<file path="config.mk">
export PLATFORM = asap7
export DESIGN_NAME = intr_ctrl
export DESIGN_NICKNAME = d
export VERILOG_FILES = /design/src/rtl/intr_ctrl.sv
export SDC_FILE = /design/constraint.sdc
export NUM_CORES = 1
export LEC_CHECK = 0
export BUFFER_PORTS_ARGS = -buffer_cell BUFx2_ASAP7_75t_R
export CAP_MARGIN = 10
export CORE_MARGIN = 0.5
export CORE_UTILIZATION = 54
export CORNER = BC
export CTS_CLUSTER_SIZE = 8
export DETAILED_ROUTE_END_ITERATION = 7
export GPL_TIMING_DRIVEN = 0
export PLACE_DENSITY = 0.78
export SYNTH_ARGS = -nofsm -noshare
export SYNTH_HDL_FRONTEND = slang
export SYNTH_SLANG_ARGS = --single-unit
</file>
<file path="constraint.sdc">
# times in ps, capacitances in fF
create_clock -name Clk -period 225 [get_ports Clk]
set_clock_uncertainty 15 [all_clocks]
set_input_delay 45 -clock Clk [delete_from_list [all_inputs] [get_ports Clk]]
set_output_delay 45 -clock Clk [all_outputs]
set_load 2 [all_outputs]
</file>
<file path="src/rtl/intr_ctrl.sv">
// Prioritised interrupt controller for the CPU's Intr/Inta handshake.
// External request lines are synchronised and latched as pending bits, then
// filtered by a software enable mask and the global enable. The lowest-index
// eligible source wins, is held on Intr until acknowledged, and blocks
// further requests until eret.
//
// Ports:
//   Clk, Clrn   clock and asynchronous active-low reset
//   Irq         raw request lines (asynchronous to Clk)
//   Ie          global interrupt enable (Status[9])
//   En_we       enable mask write strobe
//   En_wdata    new enable mask value
//   Inta        acknowledge pulse from the control unit
//   Eret        eret executed pulse
//   Intr        interrupt request to the control unit
//   Irq_id      index of the source being requested or serviced
//   Cause       cause value: [15:8] pending snapshot at grant, rest zero
//   Pending     current pending bits
//   In_service  handler running (Inta accepted, Eret not yet seen)
module intr_ctrl #(
  parameter int unsigned N_SRC     = 8,
  parameter bit          EDGE_MODE = 1'b1,
  parameter logic [7:0]  EN_RST    = 8'h00
) (
  input  logic             Clk,
  input  logic             Clrn,
  input  logic [N_SRC-1:0] Irq,
  input  logic             Ie,
  input  logic             En_we,
  input  logic [N_SRC-1:0] En_wdata,
  input  logic             Inta,
  input  logic             Eret,
  output logic             Intr,
  output logic [2:0]       Irq_id,
  output logic [31:0]      Cause,
  output logic [N_SRC-1:0] Pending,
  output logic             In_service
);

  localparam int unsigned ID_W    = 3;
  localparam int unsigned SNAP_W  = 8;
  localparam int unsigned CAUSE_W = 32;

  typedef enum logic [1:0] {
    IDLE    = 2'd0,
    REQ     = 2'd1,
    SERVICE = 2'd2
  } state_t;

  state_t            state;
  logic [N_SRC-1:0]  s1;
  logic [N_SRC-1:0]  s2;
  logic [N_SRC-1:0]  en_mask;
  logic [N_SRC-1:0]  eligible;
  logic [ID_W-1:0]   winner;
  logic              ack;

  // Two-flop synchroniser for the asynchronous request lines
  always_ff @(posedge Clk or negedge Clrn) begin
    if (!Clrn) begin
      s1 <= '0;
      s2 <= '0;
    end else begin
      s1 <= Irq;
      s2 <= s1;
    end
  end

  // Software enable mask; masking never touches the pending bits
  always_ff @(posedge Clk or negedge Clrn) begin
    if (!Clrn) begin
      en_mask <= EN_RST[N_SRC-1:0];
    end else if (En_we) begin
      en_mask <= En_wdata;
    end
  end

  assign eligible = Pending & en_mask;
  assign ack      = (state == REQ) && Inta;

  // Fixed priority: lowest set index wins
  always_comb begin
    winner = '0;
    for (int i = int'(N_SRC) - 1; i >= 0; i--) begin
      if (eligible[i]) winner = ID_W'(i);
    end
  end

  generate
    if (EDGE_MODE) begin : g_edge
      logic [N_SRC-1:0] s3;
      logic [N_SRC-1:0] rise;
      logic [N_SRC-1:0] clr;

      assign rise = s2 & ~s3;
      assign clr  = ack ? (N_SRC'(1) << Irq_id) : '0;

      // Sticky pending; a fresh edge outranks a same-cycle acknowledge clear
      always_ff @(posedge Clk or negedge Clrn) begin
        if (!Clrn) begin
          s3      <= '0;
          Pending <= '0;
        end else begin
          s3      <= s2;
          Pending <= (Pending & ~clr) | rise;
        end
      end
    end else begin : g_level
      // Level mode: pending simply tracks the synchronised input
      always_ff @(posedge Clk or negedge Clrn) begin
        if (!Clrn) begin
          Pending <= '0;
        end else begin
          Pending <= s2;
        end
      end
    end
  endgenerate

  // Handshake FSM; Irq_id and Cause are latched only on grant
  always_ff @(posedge Clk or negedge Clrn) begin
    if (!Clrn) begin
      state      <= IDLE;
      Intr       <= 1'b0;
      Irq_id     <= '0;
      Cause      <= '0;
      In_service <= 1'b0;
    end else begin
      unique case (state)
        IDLE: begin
          if (Ie && (|eligible)) begin
            state  <= REQ;
            Intr   <= 1'b1;
            Irq_id <= winner;
            Cause  <= CAUSE_W'({SNAP_W'(Pending), 8'h00});
          end
        end
        REQ: begin
          if (Inta) begin
            state      <= SERVICE;
            Intr       <= 1'b0;
            In_service <= 1'b1;
          end else if (!Ie || !eligible[Irq_id]) begin
            // Request withdrawn before acknowledge
            state <= IDLE;
            Intr  <= 1'b0;
          end
        end
        SERVICE: begin
          if (Eret) begin
            state      <= IDLE;
            In_service <= 1'b0;
          end
        end
        default: begin
          state      <= IDLE;
          Intr       <= 1'b0;
          In_service <= 1'b0;
        end
      endcase
    end
  end

endmodule

</file>
==> reports/results.ini <==
[routing]
post_drt_via_cell_ratio = 5.40
firstDrtPassIters = 2
vias = 2408
wl_per_cell_um = 1.33
first_iter_violations = 55
wl_um = 592
drc = 0
detail-route-antenna-nets = 0

[power_and_ir_drop]
power_frac_seq = 0.436
switching_share = 0.374
power.net_switching_uw = 384
power.internal_uw = 643
power.density_nw_per_um2 = 22200
vdd_drop_max_mv = 5.69
static-leakage-power_uw = 0.0226
power.clock.fraction = 0.161
combPwrFrac = 0.403

[timing]
slew_violations = 0
finalCritPeriodShare = 0.945
maxClockFrequency_mhz = 4700
tightest_slew_ps = 171
hold_violations = 0
setup_viol = 0
timing.final.crit_period_ps = 213
setup_total_negative_slack_ps = 0
fin_ws_ps = 12.3
rsz_0062_raised_after_global_routing = no
maxSlewHeadroom = 0.464

[clock_tree]
clockRootBuffer = BUFx2
cts.path.max_buffers = 2
clock_latency_ps = 44
cts_tree = built
cts_num_sinks = 55
postCtsSetupBuffers = 0
ctsHtreeMaxLevel = 2
clk_pin_slew_ps = 38
cts_made_buffers = 5

[grt]
grt_use_total = 0.0930
grt_pass1_wl_um = 1020
grt_start_max_net_pins = 56
first_global_vias = 2383
grt_overflow = 0

[min_path]
hold-path-cell-count = 3
hold_path.class = in -> reg
holdCritStartpoint = En_we
hold_path_end = en_mask[1]

[die]
start_util = 0.568
die-area_um2 = 83.5
fp-row-count = 29
core-area_um2 = 63.0
chipHeight_um = 9.14
die-width_um = 9.14
floorplan.io_pins = 67

[cells_and_area]
diodes = 0
design.final.nets = 409
drive_above_1_share = 0.356
layout.filler_cells = 319
area_of_the_multi_input_gates_um2 = 10.0
design_area_um2 = 46.3
instances_no_fill = 446
area_growth_syn_to_layout_pct = 29.4
mostFrequentLayoutCells = BUFx2 (96), DFFASRHQNx1 (55), TIEHIx1 (55)
layout.area.seq_um2 = 20.8
most_common_library_cell_in_the_layout_ignoring_fill_and_taps = BUFx2

[synthesis]
netlist_instances = 237
synth-seq-area-share = 0.583
postSynthRegisterBits = 55
synth-warning-count = 1
syn_area_um2 = 35.8
number_of_distinct_standard_cells_referenced_by_the_synthesized_netlist = 27
syn_avg_cell_area_um2 = 0.151

[placed_design]
hpwlAfterDp_um = 427
dp_slack_ps = 19.8
place_area_um2 = 43.9
dpl_cells = 414
gp_routability_congestion = 0.512
port_buffers = 42

[critical_path]
endpoint_required_time_on_the_critical_path_ps = 241
critPathSlowestCell = DFFASRHQNx1
timing.reg2reg.setup_slack_ps = 12
timing.rr.end = Cause[12]
path_cells = OAI22x1 > OR5x1 > AND3x2 > BUFx6f > NAND2x1 > OA21x2
r2r_cells = 6
crit_fanout = 10
critical-path-top-delay-family = simple AND/OR/NAND/NOR gates
criticalPathCategory = reg -> reg
crit_buf_inv = 1
worst_ep_arrival_time_ps = 229
reg2reg_from = Pending[7]
critical_path.max_stage_delay_ps = 64
worst_setup_path_end_kind = flop
critical_path_source_type = flop

[outcome]
outcome = finished, final reports clean

[flow_run]
max-cap-violations = 0

==> cells by family (layout without fill, tap and decap cells) <==
logic type / count (synthesis) / in the layout / synth area share
flip-flops: 55 / 55 / 0.583
buffers and inverters: 79 / 153 / 0.134
AO/OA/AOI/OAI: 48 / 48 / 0.146
AND/OR/NAND/NOR: 53 / 53 / 0.135
other: 2 / 79 / 0.00245
==> layout make-up <==
cell class | instances | area share
Inverter | 47 | 0.0451
Tie cell | 79 | 0.0747
Tap cell | 58 | 0.0365
Buffer | 32 | 0.0583
Timing Repair Buffer | 66 | 0.104
Multi-Input combinational cell | 101 | 0.217
Sequential cell | 55 | 0.451
Clock inverter | 3 | 0.00599
Clock buffer | 5 | 0.00788
==> routing by layer <==
layer / GRT usage / wire length [um]
M7: 0 / 0
M6: 0 / 0
M5: 0.0270 / 21
M4: 0.0274 / 50
M3: 0.201 / 311
M2: 0.197 / 208
==> synthesized netlist by cell type, drive strengths merged <==
cell type  count  share of area
INV           47          0.058
NAND2         11          0.027
AND2           6          0.015
DFFASRHQN     55           0.58
BUF           32          0.075
OR5            1         0.0033
AND3           4          0.010
AO32           2         0.0065
AO211          1         0.0065
OR4            4          0.011
AO21          16          0.039
TIEHI          1         0.0012
AOI21          7          0.023
OAI22          5          0.020
OA21          11          0.031
TIELO          1         0.0012
NOR2          13          0.032
OAI21          1         0.0033
OA211          5          0.016
OR2            6          0.015
NAND3          1         0.0045
OR3            7          0.017
==> worst max path at each step <==
| stage | start | endpoint | slack, ps | cells after the start |
|---|---|---|---|---|
| 2_1_floorplan | Pending[7] | Cause[15] | 30 | 6 |
| 3_3_place_gp | Pending[7] | Cause[12] | 21 | 6 |
| 3_5_place_dp | Pending[1] | Cause[14] | 20 | 6 |
| 4_1_cts | Pending[1] | Cause[14] | 13 | 6 |
| 5_1_grt | Pending[7] | Cause[14] | 7 | 6 |
| 6_report | Pending[7] | Cause[12] | 12 | 6 |
==> power groups by stage <==
stage	clock, uW	sequential, uW	combinational, uW
2_1_floorplan	0	450	318
3_3_place_gp	0	457	402
3_5_place_dp	0	458	405
4_1_cts	167	448	414
5_1_grt	175	452	433
6_report	165	448	414
==> what timing repair did <==
action / in CTS / in global routing
setup endpoints to repair: 0 / 0
endpoints found under the hold margin: 16 / 0
resized for setup: 0 / 0
hold buffers: 24 / 0
==> flip-flops by register name, indices dropped and copies added (netlist names) <==
register / cells
Pending: 8
Irq_id: 3
Cause: 8
In_service: 1
g_edge.s3: 8
s2: 8
Intr: 1
en_mask: 8
s1: 8
state: 2
==> stage by stage <==
stage / hold WS, ps / power, uW / util
after global placement: 15.9 / 859 / 0.697
after floorplan: 13.1 / 769 / -
after global routing: 1.39 / 1060 / 0.735
after CTS: 3.60 / 1030 / 0.735
after detailed placement: 16.3 / 863 / 0.697
final: 4.38 / 1030 / 0.735
==> worst register-to-register path: stages, from the launching register on <==
cell         delay, ps
DFFASRHQNx1         64
OAI22x1             19
OR5x1               40
AND3x2              18
BUFx6f              17
NAND2x1             11
OA21x2              17
Power figures use the tool's default switching activity.
